--- src/rtl/fp_mul_pipe.sv ---
// fp_mul_pipe: 3-stage pipelined floating-point multiplier.
// Stage 1 unpacks and classifies the operands, sums the exponents and forms the sign.
// Stage 2 multiplies the mantissas, hidden bit included.
// Stage 3 normalises, rounds, adjusts the exponent and selects special results.
// One advance signal moves the whole pipeline, so a stalled consumer freezes every stage.
module fp_mul_pipe #(
  parameter int EXP_W = 8,
  parameter int MAN_W = 23,
  parameter int RNE   = 1
) (
  input  logic                   clk,
  input  logic                   rst,
  input  logic                   in_valid,
  output logic                   in_ready,
  input  logic [EXP_W+MAN_W:0]   a,
  input  logic [EXP_W+MAN_W:0]   b,
  output logic                   out_valid,
  input  logic                   out_ready,
  output logic [EXP_W+MAN_W:0]   c,
  output logic [2:0]             flags
);

  localparam int W  = 1 + EXP_W + MAN_W;
  localparam int EW = EXP_W + 2;        // signed working exponent width
  localparam int MW = MAN_W + 1;        // mantissa width including hidden bit
  localparam int PW = 2 * MW;           // full product width

  localparam logic [EXP_W-1:0]        EXP_ONES = {EXP_W{1'b1}};
  localparam logic [EXP_W-1:0]        EXP_ZERO = {EXP_W{1'b0}};
  localparam logic [MAN_W-1:0]        MAN_ZERO = {MAN_W{1'b0}};
  localparam logic signed [EW-1:0]    E_ZERO   = {EW{1'b0}};
  localparam logic signed [EW-1:0]    E_ONE    = {{(EW-1){1'b0}}, 1'b1};
  localparam logic signed [EW-1:0]    BIAS     = {3'b000, {(EXP_W-1){1'b1}}};
  localparam logic signed [EW-1:0]    EXP_MAX  = {2'b00, {EXP_W{1'b1}}};
  localparam logic [W-1:0]            QNAN     = {1'b0, {EXP_W{1'b1}}, 1'b1, {(MAN_W-1){1'b0}}};
  localparam logic                    USE_RNE  = (RNE != 32'sd0);

  localparam logic [2:0] FLG_NONE = 3'b000;
  localparam logic [2:0] FLG_INV  = 3'b100;
  localparam logic [2:0] FLG_OVF  = 3'b010;
  localparam logic [2:0] FLG_UNF  = 3'b001;

  // Field classification helpers; a zero exponent (zero or subnormal) counts as zero.
  function automatic logic fp_is_nan(input logic [W-1:0] x);
    return (x[W-2:MAN_W] == EXP_ONES) && (x[MAN_W-1:0] != MAN_ZERO);
  endfunction

  function automatic logic fp_is_inf(input logic [W-1:0] x);
    return (x[W-2:MAN_W] == EXP_ONES) && (x[MAN_W-1:0] == MAN_ZERO);
  endfunction

  function automatic logic fp_is_zero(input logic [W-1:0] x);
    return (x[W-2:MAN_W] == EXP_ZERO);
  endfunction

  logic advance_s;

  // Stage 1 combinational signals
  logic                 a_nan_s, b_nan_s, a_inf_s, b_inf_s, a_zero_s, b_zero_s;
  logic                 s1_nan_nxt_s, s1_inv_nxt_s, s1_inf_nxt_s, s1_zero_nxt_s;
  logic signed [EW-1:0] s1_exp_nxt_s;

  // Stage 1 registers
  logic                 s1_valid_r, s1_sign_r, s1_nan_r, s1_inv_r, s1_inf_r, s1_zero_r;
  logic signed [EW-1:0] s1_exp_r;
  logic [MW-1:0]        s1_man_a_r, s1_man_b_r;

  // Stage 2 registers
  logic                 s2_valid_r, s2_sign_r, s2_nan_r, s2_inv_r, s2_inf_r, s2_zero_r;
  logic signed [EW-1:0] s2_exp_r;
  logic [PW-1:0]        s2_prod_r;

  // Stage 3 combinational signals
  logic                 norm_hi_s, guard_s, sticky_s, round_up_s;
  logic [MW-1:0]        mant_s;
  logic [MW:0]          mant_rnd_s;
  logic [MAN_W-1:0]     frac_s;
  logic signed [EW-1:0] exp_norm_s, exp_fin_s;
  logic [W-1:0]         c_nxt_s;
  logic [2:0]           flags_nxt_s;

  // Output registers
  logic                 out_valid_r;
  logic [W-1:0]         c_r;
  logic [2:0]           flags_r;

  assign advance_s = !out_valid_r || out_ready;
  assign in_ready  = advance_s;
  assign out_valid = out_valid_r;
  assign c         = c_r;
  assign flags     = flags_r;

  // Classify operands and form the unnormalised biased exponent.
  always_comb begin
    a_nan_s       = fp_is_nan(a);
    b_nan_s       = fp_is_nan(b);
    a_inf_s       = fp_is_inf(a);
    b_inf_s       = fp_is_inf(b);
    a_zero_s      = fp_is_zero(a);
    b_zero_s      = fp_is_zero(b);
    s1_nan_nxt_s  = a_nan_s || b_nan_s;
    s1_inv_nxt_s  = (a_inf_s && b_zero_s) || (a_zero_s && b_inf_s);
    s1_inf_nxt_s  = a_inf_s || b_inf_s;
    s1_zero_nxt_s = a_zero_s || b_zero_s;
    s1_exp_nxt_s  = $signed({2'b00, a[W-2:MAN_W]}) + $signed({2'b00, b[W-2:MAN_W]}) - BIAS;
  end

  // Stage 1 register: capture classification, exponent sum, sign and mantissas.
  always_ff @(posedge clk or posedge rst) begin
    if (rst) begin
      s1_valid_r <= 1'b0;
      s1_sign_r  <= 1'b0;
      s1_nan_r   <= 1'b0;
      s1_inv_r   <= 1'b0;
      s1_inf_r   <= 1'b0;
      s1_zero_r  <= 1'b0;
      s1_exp_r   <= E_ZERO;
      s1_man_a_r <= {MW{1'b0}};
      s1_man_b_r <= {MW{1'b0}};
    end else if (advance_s) begin
      s1_valid_r <= in_valid;
      s1_sign_r  <= a[W-1] ^ b[W-1];
      s1_nan_r   <= s1_nan_nxt_s;
      s1_inv_r   <= s1_inv_nxt_s;
      s1_inf_r   <= s1_inf_nxt_s;
      s1_zero_r  <= s1_zero_nxt_s;
      s1_exp_r   <= s1_exp_nxt_s;
      s1_man_a_r <= {1'b1, a[MAN_W-1:0]};
      s1_man_b_r <= {1'b1, b[MAN_W-1:0]};
    end
  end

  // Stage 2 register: full-width mantissa product plus carried-along control.
  always_ff @(posedge clk or posedge rst) begin
    if (rst) begin
      s2_valid_r <= 1'b0;
      s2_sign_r  <= 1'b0;
      s2_nan_r   <= 1'b0;
      s2_inv_r   <= 1'b0;
      s2_inf_r   <= 1'b0;
      s2_zero_r  <= 1'b0;
      s2_exp_r   <= E_ZERO;
      s2_prod_r  <= {PW{1'b0}};
    end else if (advance_s) begin
      s2_valid_r <= s1_valid_r;
      s2_sign_r  <= s1_sign_r;
      s2_nan_r   <= s1_nan_r;
      s2_inv_r   <= s1_inv_r;
      s2_inf_r   <= s1_inf_r;
      s2_zero_r  <= s1_zero_r;
      s2_exp_r   <= s1_exp_r;
      s2_prod_r  <= {{MW{1'b0}}, s1_man_a_r} * {{MW{1'b0}}, s1_man_b_r};
    end
  end

  // Normalise the product (at most one bit of shift) and round it.
  always_comb begin
    norm_hi_s = s2_prod_r[PW-1];
    if (norm_hi_s) begin
      mant_s     = s2_prod_r[PW-1:MAN_W+1];
      guard_s    = s2_prod_r[MAN_W];
      sticky_s   = |s2_prod_r[MAN_W-1:0];
      exp_norm_s = s2_exp_r + E_ONE;
    end else begin
      mant_s     = s2_prod_r[PW-2:MAN_W];
      guard_s    = s2_prod_r[MAN_W-1];
      sticky_s   = |s2_prod_r[MAN_W-2:0];
      exp_norm_s = s2_exp_r;
    end
    round_up_s = USE_RNE && guard_s && (sticky_s || mant_s[0]);
    mant_rnd_s = {1'b0, mant_s} + {{MW{1'b0}}, round_up_s};
    // A carry out of rounding leaves 10.00..0, which renormalises to 1.00..0.
    if (mant_rnd_s[MW]) begin
      frac_s    = mant_rnd_s[MAN_W:1];
      exp_fin_s = exp_norm_s + E_ONE;
    end else begin
      frac_s    = mant_rnd_s[MAN_W-1:0];
      exp_fin_s = exp_norm_s;
    end
  end

  // Pick the final encoding in priority order: NaN, Inf x 0, Inf, zero, overflow, underflow, normal.
  always_comb begin
    c_nxt_s     = {W{1'b0}};
    flags_nxt_s = FLG_NONE;
    if (s2_nan_r) begin
      c_nxt_s     = QNAN;
      flags_nxt_s = FLG_NONE;
    end else if (s2_inv_r) begin
      c_nxt_s     = QNAN;
      flags_nxt_s = FLG_INV;
    end else if (s2_inf_r) begin
      c_nxt_s     = {s2_sign_r, EXP_ONES, MAN_ZERO};
      flags_nxt_s = FLG_NONE;
    end else if (s2_zero_r) begin
      c_nxt_s     = {s2_sign_r, EXP_ZERO, MAN_ZERO};
      flags_nxt_s = FLG_NONE;
    end else if (exp_fin_s >= EXP_MAX) begin
      c_nxt_s     = {s2_sign_r, EXP_ONES, MAN_ZERO};
      flags_nxt_s = FLG_OVF;
    end else if (exp_fin_s < E_ONE) begin
      c_nxt_s     = {s2_sign_r, EXP_ZERO, MAN_ZERO};
      flags_nxt_s = FLG_UNF;
    end else begin
      c_nxt_s     = {s2_sign_r, exp_fin_s[EXP_W-1:0], frac_s};
      flags_nxt_s = FLG_NONE;
    end
  end

  // Output register: load a result only when stage 2 holds one; hold while the consumer stalls.
  always_ff @(posedge clk or posedge rst) begin
    if (rst) begin
      out_valid_r <= 1'b0;
      c_r         <= {W{1'b0}};
      flags_r     <= FLG_NONE;
    end else if (advance_s) begin
      out_valid_r <= s2_valid_r;
      if (s2_valid_r) begin
        c_r     <= c_nxt_s;
        flags_r <= flags_nxt_s;
      end
    end
  end

endmodule

--- config.mk ---
export PLATFORM = asap7
export DESIGN_NAME = fp_mul_pipe
export DESIGN_NICKNAME = d
export VERILOG_FILES = /design/src/rtl/fp_mul_pipe.sv
export SDC_FILE = /design/constraint.sdc
export NUM_CORES = 2
export LEC_CHECK = 0
export BUFFER_PORTS_ARGS = -buffer_cell BUFx2_ASAP7_75t_R
export CORE_MARGIN = 3
export CORE_UTILIZATION = 55
export CORNER = BC
export DETAILED_ROUTE_END_ITERATION = 12
export PLACE_DENSITY = 0.74
export SLEW_MARGIN = 20
export SYNTH_ARGS = -nofsm -noshare
export SYNTH_HDL_FRONTEND = slang
export SYNTH_SLANG_ARGS = --single-unit
--- constraint.sdc ---
# times in ps, capacitances in fF
create_clock -name clk -period 1010 [get_ports clk]
set_input_delay 151.5 -clock clk [delete_from_list [all_inputs] [get_ports clk]]
set_output_delay 151.5 -clock clk [all_outputs]
set_load 5 [all_outputs]
--- asap7_excerpts/config.mk ---
# Some lines of asap7/config.mk
# The design's config.mk overrides what is set with ?=.
export DONT_USE_CELLS          = *x1p*_ASAP7* *xp*_ASAP7*
export DONT_USE_CELLS          += SDF* ICG*
export IO_PLACER_H             ?= M4
export IO_PLACER_V             ?= M5
export PLACE_DENSITY ?= 0.60
export MIN_ROUTING_LAYER       ?= M2
export MIN_CLK_ROUTING_LAYER   ?= M4
export MAX_ROUTING_LAYER       ?= M7
--- asap7_excerpts/tech.lef ---
# Some lines of asap7/lef/asap7_tech_1x_201209.lef
LAYER M2
  TYPE ROUTING ;
  DIRECTION HORIZONTAL ;
  WIDTH 0.018 ;
  PITCH 0.045 0.036 ;
END M2
LAYER M3
  TYPE ROUTING ;
  DIRECTION VERTICAL ;
  PITCH 0.036 ;
  WIDTH 0.018 ;
END M3
LAYER M4
  TYPE ROUTING ;
  DIRECTION HORIZONTAL ;
  PITCH 0.048 ;
  WIDTH 0.024 ;
END M4
LAYER M5
  TYPE ROUTING ;
  DIRECTION VERTICAL ;
  PITCH 0.048 ;
  WIDTH 0.024 ;
END M5
LAYER M6
  TYPE ROUTING ;
  DIRECTION HORIZONTAL ;
  PITCH 0.064 ;
  WIDTH 0.032 ;
END M6
LAYER M7
  TYPE ROUTING ;
  DIRECTION VERTICAL ;
  PITCH 0.064 ;
  WIDTH 0.032 ;
  TYPE ROUTING ;
  DIRECTION VERTICAL ;
END M7
# Some lines of asap7/lef/asap7sc7p5t_28_R_1x_220121a.lef
SITE asap7sc7p5t
  CLASS CORE ;
  SIZE 0.054 BY 0.270 ;
END asap7sc7p5t
--- asap7_excerpts/setRC.tcl ---
# Some lines of asap7/setRC.tcl
# Resistance in kohm and capacitance in fF, per um of wire. Final timing uses extracted values instead.
set_layer_rc -layer M2 -resistance 4.62311E-02 -capacitance 1.84542E-01
set_layer_rc -layer M3 -resistance 3.63251E-02 -capacitance 1.53955E-01
set_layer_rc -layer M4 -resistance 2.03083E-02 -capacitance 1.89434E-01
set_layer_rc -layer M5 -resistance 1.93005E-02 -capacitance 1.71593E-01
set_layer_rc -layer M6 -resistance 1.18619E-02 -capacitance 1.76146E-01
set_layer_rc -layer M7 -resistance 1.25311E-02 -capacitance 1.47030E-01
set_wire_rc -signal -resistance 3.23151E-02 -capacitance 1.73323E-01
set_wire_rc -clock -resistance 5.13971E-02 -capacitance 1.44549E-01
--- asap7_excerpts/cells.lib ---
/* Parts of the Liberty data used for synthesis and timing (excerpt, values as in the source). It
   holds, for a selection of cell families, the type with the most instances after synthesis. It
   also covers part of the worst setup path after synthesis. Some of that path's arcs have their
   delay table, with only the index points near the path's slews and loads. Where several tables fit
   an arc's edges, the slowest sets its delay; tables that set no delay on this path are left out.
   All files have the units and conditions of the first. Everything else is left out. */
/* asap7/lib/NLDM/asap7sc7p5t_AO_RVT_FF_nldm_211120.lib.gz */
library (asap7sc7p5t_AO_RVT_FF_nldm_211120) {
  delay_model : table_lookup;
  capacitive_load_unit (1,ff);
  leakage_power_unit : "1pW";
  time_unit : "1ps";
  voltage_unit : "1V";
  input_threshold_pct_fall : 50;
  input_threshold_pct_rise : 50;
  nom_temperature : 0;
  nom_voltage : 0.77;
  output_threshold_pct_fall : 50;
  output_threshold_pct_rise : 50;
  slew_lower_threshold_pct_fall : 10;
  slew_lower_threshold_pct_rise : 10;
  slew_upper_threshold_pct_fall : 90;
  slew_upper_threshold_pct_rise : 90;
  operating_conditions (PVT_0P77V_0C) {
    process : 1;
    temperature : 0;
    voltage : 0.77;
  }
  lu_table_template (delay_template_7x7_x1) {
    variable_1 : input_net_transition;
    variable_2 : total_output_net_capacitance;
  }
  cell (AOI21x1_ASAP7_75t_R) {
    area : 0.11664;
    pin (Y) {
      direction : output;
      function : "(!A1 * !B) + (!A2 * !B)";
      max_capacitance : 23.04;
      timing () {
        related_pin : "A1";
        timing_sense : negative_unate;
        timing_type : combinational;
        cell_fall (delay_template_7x7_x1) {
          index_1 ("10, 20, 40, 80");
          index_2 ("1.44, 2.88, 5.76");
          values ( \
            "9.24866, 12.1756, 17.986", \
            "11.6772, 15.1407, 21.0177", \
            "14.7353, 19.315, 26.7816", \
            "18.5546, 24.4104, 34.1951" \
          );
        }
      }
    }
    pin (A1) {
      direction : input;
      capacitance : 1.23979;
    }
    pin (A2) {
      direction : input;
      capacitance : 1.08977;
    }
    pin (B) {
      direction : input;
      capacitance : 1.24162;
    }
  }
}
/* asap7/lib/NLDM/asap7sc7p5t_INVBUF_RVT_FF_nldm_220122.lib.gz */
library (asap7sc7p5t_INVBUF_RVT_FF_nldm_211120) {
  cell (BUFx2_ASAP7_75t_R) {
    area : 0.0729;
    leakage_power () {
      value : 86.9786;
    }
    pin (Y) {
      direction : output;
      function : "A";
      max_capacitance : 92.16;
    }
    pin (A) {
      direction : input;
      capacitance : 0.577042;
    }
  }
  cell (INVx1_ASAP7_75t_R) {
    area : 0.04374;
    leakage_power () {
      value : 32.6162;
    }
    pin (Y) {
      direction : output;
      function : "!A";
      max_capacitance : 46.08;
    }
    pin (A) {
      direction : input;
      capacitance : 0.683716;
    }
  }
}
/* asap7/lib/NLDM/asap7sc7p5t_OA_RVT_FF_nldm_211120.lib.gz */
library (asap7sc7p5t_OA_RVT_FF_nldm_211120) {
  lu_table_template (delay_template_7x7_x1) {
    variable_1 : input_net_transition;
    variable_2 : total_output_net_capacitance;
  }
  cell (OAI21x1_ASAP7_75t_R) {
    area : 0.11664;
    pin (Y) {
      direction : output;
      function : "(!A1 * !A2) + (!B)";
      max_capacitance : 46.08;
      timing () {
        related_pin : "A1";
        timing_sense : negative_unate;
        timing_type : combinational;
        cell_rise (delay_template_7x7_x1) {
          index_1 ("5, 10, 20, 40, 80");
          index_2 ("0.72, 1.44, 2.88, 5.76");
          values ( \
            "7.6241, 9.54004, 13.247, 20.5936", \
            "9.12952, 11.0154, 14.7337, 22.0504", \
            "11.6419, 13.9745, 17.9575, 25.3339", \
            "15.0582, 18.0923, 23.2044, 31.831", \
            "19.9028, 23.8258, 30.5066, 41.588" \
          );
        }
      }
    }
    pin (A1) {
      direction : input;
      capacitance : 1.23921;
    }
    pin (A2) {
      direction : input;
      capacitance : 1.07892;
    }
    pin (B) {
      direction : input;
      capacitance : 1.37889;
    }
  }
}
/* asap7/lib/NLDM/asap7sc7p5t_SIMPLE_RVT_FF_nldm_211120.lib.gz */
library (asap7sc7p5t_SIMPLE_RVT_FF_nldm_250407) {
  lu_table_template (delay_template_7x7) {
    variable_1 : input_net_transition;
    variable_2 : total_output_net_capacitance;
  }
  cell (AND3x1_ASAP7_75t_R) {
    area : 0.08748;
    pin (Y) {
      direction : output;
      function : "(A * B * C)";
      max_capacitance : 46.08;
      timing () {
        related_pin : "B";
        timing_sense : positive_unate;
        timing_type : combinational;
        cell_rise (delay_template_7x7) {
          index_1 ("10, 20");
          index_2 ("0.72, 1.44, 2.88");
          values ( \
            "17.7186, 20.3156, 24.7689", \
            "19.5793, 22.1907, 26.653" \
          );
        }
      }
    }
    pin (A) {
      direction : input;
      capacitance : 0.653322;
    }
    pin (B) {
      direction : input;
      capacitance : 0.612447;
    }
    pin (C) {
      direction : input;
      capacitance : 0.645417;
    }
  }
  cell (FAx1_ASAP7_75t_R) {
    area : 0.20412;
    cell_leakage_power : 145.43;
    leakage_power () {
      value : 145.43;
    }
    pin (CON) {
      direction : output;
      function : "(!A * !B) + (!A * !CI) + (!B * !CI)";
      max_capacitance : 46.08;
    }
    pin (SN) {
      direction : output;
      function : "(A * B * !CI) + (A * !B * CI) + (!A * B * CI) + (!A * !B * !CI)";
      max_capacitance : 46.08;
    }
    pin (A) {
      direction : input;
      capacitance : 2.04328;
    }
    pin (B) {
      direction : input;
      capacitance : 2.24198;
    }
    pin (CI) {
      direction : input;
      capacitance : 1.65129;
    }
  }
  cell (MAJx2_ASAP7_75t_R) {
    area : 0.13122;
    pin (Y) {
      direction : output;
      function : "(A * B) + (A * C) + (B * C)";
      max_capacitance : 92.16;
      timing () {
        related_pin : "C";
        timing_sense : positive_unate;
        timing_type : combinational;
        when : "(!A * B)";
        cell_fall (delay_template_7x7) {
          index_1 ("5, 10");
          index_2 ("1.44, 2.88");
          values ( \
            "19.4787, 22.0238", \
            "20.8327, 23.3755" \
          );
        }
      }
    }
    pin (A) {
      direction : input;
      capacitance : 0.660089;
    }
    pin (B) {
      direction : input;
      capacitance : 1.2507;
    }
    pin (C) {
      direction : input;
      capacitance : 1.07706;
    }
  }
  cell (NOR2x1_ASAP7_75t_R) {
    area : 0.08748;
    cell_leakage_power : 45.8729;
    leakage_power () {
      value : 45.8729;
    }
    pin (Y) {
      direction : output;
      function : "(!A * !B)";
      max_capacitance : 46.08;
      timing () {
        related_pin : "B";
        timing_sense : negative_unate;
        timing_type : combinational;
        cell_rise (delay_template_7x7) {
          index_1 ("20, 40");
          index_2 ("0.72, 1.44, 2.88, 5.76");
          values ( \
            "9.11875, 11.9025, 16.3684, 23.8618", \
            "11.4874, 15.1058, 20.9371, 30.0901" \
          );
        }
      }
    }
    pin (A) {
      direction : input;
      capacitance : 1.08944;
    }
    pin (B) {
      direction : input;
      capacitance : 1.10419;
    }
  }
}
/* asap7/lib/NLDM/asap7sc7p5t_SEQ_RVT_FF_nldm_220123.lib */
library (asap7sc7p5t_SEQ_RVT_FF_nldm_220123) {
  cell (DFFASRHQNx1_ASAP7_75t_R) {
    area : 0.37908;
    leakage_power () {
      value : 190.671;
    }
    pin (QN) {
      direction : output;
      function : "IQN";
      max_capacitance : 46.08;
    }
    pin (CLK) {
      direction : input;
      capacitance : 0.503152;
    }
    pin (D) {
      direction : input;
      capacitance : 0.623429;
    }
    pin (RESETN) {
      direction : input;
      capacitance : 0.802909;
    }
    pin (SETN) {
      direction : input;
      capacitance : 1.16446;
    }
    ff (IQN,IQNN) {
      clear : "!SETN";
      clocked_on : "CLK";
      next_state : "!D";
      preset : "!RESETN";
    }
  }
}
Use of the excerpt's cells after synthesis
{"lib_cell": "INVx1", "n": 896, "area_um2": 39.191}
{"lib_cell": "NOR2x1", "n": 646, "area_um2": 56.512}
{"lib_cell": "FAx1", "n": 479, "area_um2": 97.773}
{"lib_cell": "BUFx2", "n": 182, "area_um2": 13.268}
{"lib_cell": "DFFASRHQNx1", "n": 163, "area_um2": 61.790}
{"lib_cell": "MAJx2", "n": 45, "area_um2": 5.905}
{"lib_cell": "AOI21x1", "n": 38, "area_um2": 4.432}
{"lib_cell": "AND3x1", "n": 37, "area_um2": 3.237}
{"lib_cell": "OAI21x1", "n": 17, "area_um2": 1.983}
{"lib_cell": "other types (30)", "n": 914, "area_um2": 105.618}
{"lib_cell": "all cells", "n": 3417, "area_um2": 389.709}

Slew, load and delay along the worst setup path after synthesis
Ideal clock, no wire load.
{"block": "synth_path_start", "path_type": "flip-flop to flip-flop", "launch_clock_arrival_ps": 0.0}
{"lib_cell": "DFFASRHQNx1", "arc": "CLK to QN", "edges": "rise to fall", "input_transition_ps": 0.0, "load_cap_fF": 2.90, "arc_delay_ps": 45.3}
{"lib_cell": "BUFx2", "arc": "A to Y", "edges": "fall to fall", "input_transition_ps": 26.9, "load_cap_fF": 9.59, "arc_delay_ps": 30.5}
{"lib_cell": "BUFx2", "arc": "A to Y", "edges": "fall to fall", "input_transition_ps": 26.8, "load_cap_fF": 7.91, "arc_delay_ps": 28.5}
{"lib_cell": "BUFx2", "arc": "A to Y", "edges": "fall to fall", "input_transition_ps": 22.8, "load_cap_fF": 11.02, "arc_delay_ps": 31.2}
{"lib_cell": "NOR2x1", "arc": "B to Y", "edges": "fall to rise", "input_transition_ps": 30.1, "load_cap_fF": 2.09, "arc_delay_ps": 15.8}
{"lib_cell": "XNOR2x2", "arc": "B to Y", "edges": "rise to rise", "input_transition_ps": 20.9, "load_cap_fF": 1.01, "arc_delay_ps": 23.9}
{"lib_cell": "XNOR2x2", "arc": "B to Y", "edges": "rise to fall", "input_transition_ps": 7.8, "load_cap_fF": 2.24, "arc_delay_ps": 26.7}
{"lib_cell": "FAx1", "arc": "B to SN", "edges": "fall to fall", "input_transition_ps": 10.6, "load_cap_fF": 5.03, "arc_delay_ps": 81.1}
{"lib_cell": "OR3x1", "arc": "C to Y", "edges": "fall to fall", "input_transition_ps": 73.8, "load_cap_fF": 0.63, "arc_delay_ps": 27.9}
{"lib_cell": "AO21x1", "arc": "A2 to Y", "edges": "fall to fall", "input_transition_ps": 9.2, "load_cap_fF": 0.63, "arc_delay_ps": 14.4}
{"lib_cell": "OA21x2", "arc": "B to Y", "edges": "fall to fall", "input_transition_ps": 7.0, "load_cap_fF": 0.65, "arc_delay_ps": 12.0}
{"lib_cell": "OA21x2", "arc": "A2 to Y", "edges": "fall to fall", "input_transition_ps": 6.4, "load_cap_fF": 0.92, "arc_delay_ps": 16.4}
{"lib_cell": "[6 not listed]"}
{"lib_cell": "FAx1", "arc": "A to CON", "edges": "rise to fall", "input_transition_ps": 19.2, "load_cap_fF": 2.25, "arc_delay_ps": 20.6}
{"lib_cell": "MAJx2", "arc": "B to Y", "edges": "fall to fall", "input_transition_ps": 32.0, "load_cap_fF": 1.08, "arc_delay_ps": 27.4}
{"lib_cell": "MAJx2", "arc": "C to Y", "edges": "fall to fall", "input_transition_ps": 8.6, "load_cap_fF": 2.28, "arc_delay_ps": 21.9}
{"lib_cell": "OA211x2", "arc": "A1 to Y", "edges": "fall to fall", "input_transition_ps": 11.9, "load_cap_fF": 2.23, "arc_delay_ps": 25.3}
{"lib_cell": "OA211x2", "arc": "A1 to Y", "edges": "fall to fall", "input_transition_ps": 13.3, "load_cap_fF": 2.93, "arc_delay_ps": 27.0}
{"lib_cell": "OAI21x1", "arc": "A1 to Y", "edges": "fall to rise", "input_transition_ps": 15.0, "load_cap_fF": 4.44, "arc_delay_ps": 20.3}
{"lib_cell": "AOI21x1", "arc": "A1 to Y", "edges": "rise to fall", "input_transition_ps": 32.0, "load_cap_fF": 4.01, "arc_delay_ps": 20.3}
{"lib_cell": "OAI21x1", "arc": "A1 to Y", "edges": "fall to rise", "input_transition_ps": 27.2, "load_cap_fF": 1.27, "arc_delay_ps": 14.8}
{"lib_cell": "AO21x1", "arc": "A2 to Y", "edges": "rise to rise", "input_transition_ps": 17.9, "load_cap_fF": 1.12, "arc_delay_ps": 16.8}
{"lib_cell": "AO32x1", "arc": "A1 to Y", "edges": "rise to rise", "input_transition_ps": 10.3, "load_cap_fF": 1.69, "arc_delay_ps": 21.3}
{"lib_cell": "AND3x1", "arc": "B to Y", "edges": "rise to rise", "input_transition_ps": 15.6, "load_cap_fF": 0.89, "arc_delay_ps": 19.4}
{"lib_cell": "AO211x2", "arc": "B to Y", "edges": "rise to rise", "input_transition_ps": 10.2, "load_cap_fF": 0.62, "arc_delay_ps": 17.4}
{"block": "synth_path_end", "arrival_time_ps": 732.8, "t_required_ps": 995.3, "setup_slack_ps": 262.5}

==> summary.txt <==
Drt
  • Routed len/inst: 2.033 um
  • DR vias: 25520
  • DRT Wirelength: 7751 um
  • Vias per cell: 6.692
  • Final antenna-violating net count: 0
  • Router iterations before antenna repair: 4
  • DR DRC count: 0
  • WL M4: 1132 um
  • Initial detailed-routing violation count: 620
  • M3 Routed Length: 3762 um
  • Wl on M2: 2710 um

Final layout
  • Design area: 409.5 um2
  • Share of cells above drive strength 1: 21.46%
  • Leading cell type in the layout, fill and taps excluded: INVx1
  • Area Growth Syn to Fin: 5.066%
  • Most frequent cells in the layout: INVx1 (894), NOR2x1 (645), FAx1 (479), DFFASRHQNx1 (163), TIEHIx1 (163)
  • Final core utilization: 58.84%
  • Final std cells w/o fill: 3813
  • Fin nets: 4104
  • # diodes: 0

STA
  • Unrepaired setup endpoints after global routing: false
  • Final Max Slew Viols: 0
  • Fin crit share: 80.07%
  • Worst slew margin: 28.71%
  • Max Clock Freq: 1.237 GHz
  • Fin. Hold Viols: 0
  • Setup TNS: 0 ps
  • Worst slew pin tran: 228.1 ps
  • Crit path time final: 808.7 ps
  • Finish-stage setup viols: 0
  • Clock skew: 7.585 ps

Global routing
  • Global-route wire length before repair: 12690 um
  • Gr usage total: 9.023%
  • Gr ovfl total: 0
  • Number of global-route vias before repair: 24320
  • Largest net degree at the start of global routing: 90

Logic synthesis
  • Post-synthesis cell count: 3417
  • Area leader, netlist: FAx1
  • Main combinational cell family by area after synthesis: adder cells
  • Mapped cell area: 389.7 um2
  • Ys Warns: 1
  • Synth Register Bits: 163
  • Adder-cell area share of the yosys netlist: 26.60%
  • Yosys top cell area share: 25.09%
  • Synth top area cells: FAx1 (25%), DFFASRHQNx1 (16%), NOR2x1 (15%)
  • Async S/R FF share, synth: 100.0%
  • Post-synthesis compound-gate area fraction: 8.972%
  • Primary FF master, synth: DFFASRHQNx1
  • XOR/XNOR Fraction of Synth Area: 10.12%
  • Synth cell types: 39
  • Post-synthesis sequential area ratio: 15.86%
  • Avg Cell Area, Syn: 0.1141 um2
  • Simple-gate share of the synthesized area: 24.62%

Clocking
  • CTS tree: built
  • Clock Latency Late Sink: 65 ps
  • Post-CTS Hold Fix Bufs: 0
  • H-Tree Depth: 4
  • CTS buffer count: 17
  • CTS resizes: 0
  • Post-CTS Repair Setup Buffers: 0
  • Worst-path clk slew: 12 ps
  • Clock root cell: BUFx8
  • Max clock buf depth: 2
  • # clock sinks: 163

Worst setup path
  • Critical path class: reg -> reg
  • Worst endpoint required time: 1056 ps
  • CP max FO: 26
  • Crit start category: flip-flop
  • Critical Path End Type: flip-flop
  • Data arrival time of the worst path: 855 ps

Floorplanning
  • Die H: 32.62 um
  • Row count: 97
  • Die area: 1064 um2
  • Starting Density: 56.01%
  • Chip width: 32.62 um
  • Core Region: 695.8 um2
  • Ports: 105

Place
  • Post-place instance area: 401.0 um2
  • Final GP Congestion: 0.6001
  • # port buffers: 104
  • Cells after DPL: 3781
  • DP HPWL: 6410 um

Worst hold path
  • Worst hold path class: reg -> reg

Job
  • Max-Cap Viols: 0

Outcome
  • Status: finished clean
==> metal layers <==
layer,part of all wire (%),track usage [%],up-vias
M1,-,-,9017
M2,35,21.99,14620
M3,49,17.64,1755
M4,15,3.051,106
M5,1.7,1.325,12
M6,0.15,0,6
M7,0,0,-
==> through the flow <==
step / hold slack [ps] / setup WS (ps)
floorplan: 35.83 / 262.5
global placement: 37.20 / 221.3
detailed placement: 38.27 / 211.9
CTS: 35.07 / 206.9
global route: 35.14 / 169.6
finish: 36.38 / 201.3
==> registers in the layout (all words and copies together), names as in the netlist, 3 cells and up <==
name        flops
s1_man_a_r     24
s2_exp_r       10
s1_exp_r       10
s1_man_b_r     23
s2_prod_r      48
c              32
flags           3
==> layout make-up <==
type / count / area [um2]
clock inverter: 11 / 2.464
tap: 243 / 7.086
clock buffer: 21 / 6.022
fill: 3798 / 286.4
timing repair buffer: 148 / 11.49
sequential: 163 / 61.79
inverter: 898 / 39.37
tie: 163 / 7.130
multi-input combinational: 2166 / 274.1
==> critical path: stages, from the launching register on <==
cell and delay [ps]:
DFFASRHQNx1 124, NOR2x1 40, XNOR2x2 27, XNOR2x2 27, FAx1 86, OR3x1 40
NOR2x1 16, FAx1 49, XOR2x2 32, FAx1 47, INVx1 20, FAx1 25
MAJx2 28, MAJx2 23, OA211x2 26, OA211x2 27, OAI21x1 23, AOI21x1 24
OAI21x1 16, AO21x1 18, AO32x1 22, AND3x1 20, AO211x2 18
==> path summary, 6_finish.rpt <==
path | depth (start not counted) | startpoint | endpoint | slack [ps]
setup / recovery | 22 | s1_man_b_r[4] | s2_prod_r[47] | 201
hold / removal | 1 | s1_valid_r | s2_valid_r | 36
setup reg to reg | 22 | s1_man_b_r[4] | s2_prod_r[47] | 201
hold reg to reg | 1 | s1_valid_r | s2_valid_r | 36
max in group asynchronous | 3 | rst | s1_man_a_r[21] | 758
min in group asynchronous | 2 | rst | s1_zero_r | 110
==> synthesized netlist by cell type, types with 2 or more instances <==
master	count
FAx1	479
AO22x1	3
OR2x2	101
NOR2x1	646
OAI22x1	24
AO21x1	129
AOI21x1	38
INVx2	2
OR4x1	23
AOI211x1	8
AND3x1	37
OR3x1	54
INVx1	896
AND2x2	107
BUFx2	182
MAJx2	45
OA211x2	10
NAND2x1	75
BUFx12f	2
OA22x2	13
DFFASRHQNx1	163
AND4x1	14
XNOR2x2	139
NAND3x1	2
OA21x2	52
AO31x2	4
AND5x1	7
AO32x1	4
NOR3x1	4
BUFx6f	5
OAI21x1	17
AOI22x1	7
AO221x1	4
XOR2x2	107
OR5x1	10
==> logic make-up (layout without fill, tap and decap cells) <==
group                    after synthesis  after routing
AO/OA/AOI/OAI                        316            316
adder cells (fa/ha/maj)              524            524
buffers and inverters               1087           1078
flip-flops                           163            163
AND/OR/NAND/NOR                     1080           1080
other                                  1            163
XOR/XNOR                             246            246
Power is left out: the tool's default activity adds up to more than one toggle a clock period on the data nets, which glitch-free logic cannot reach.
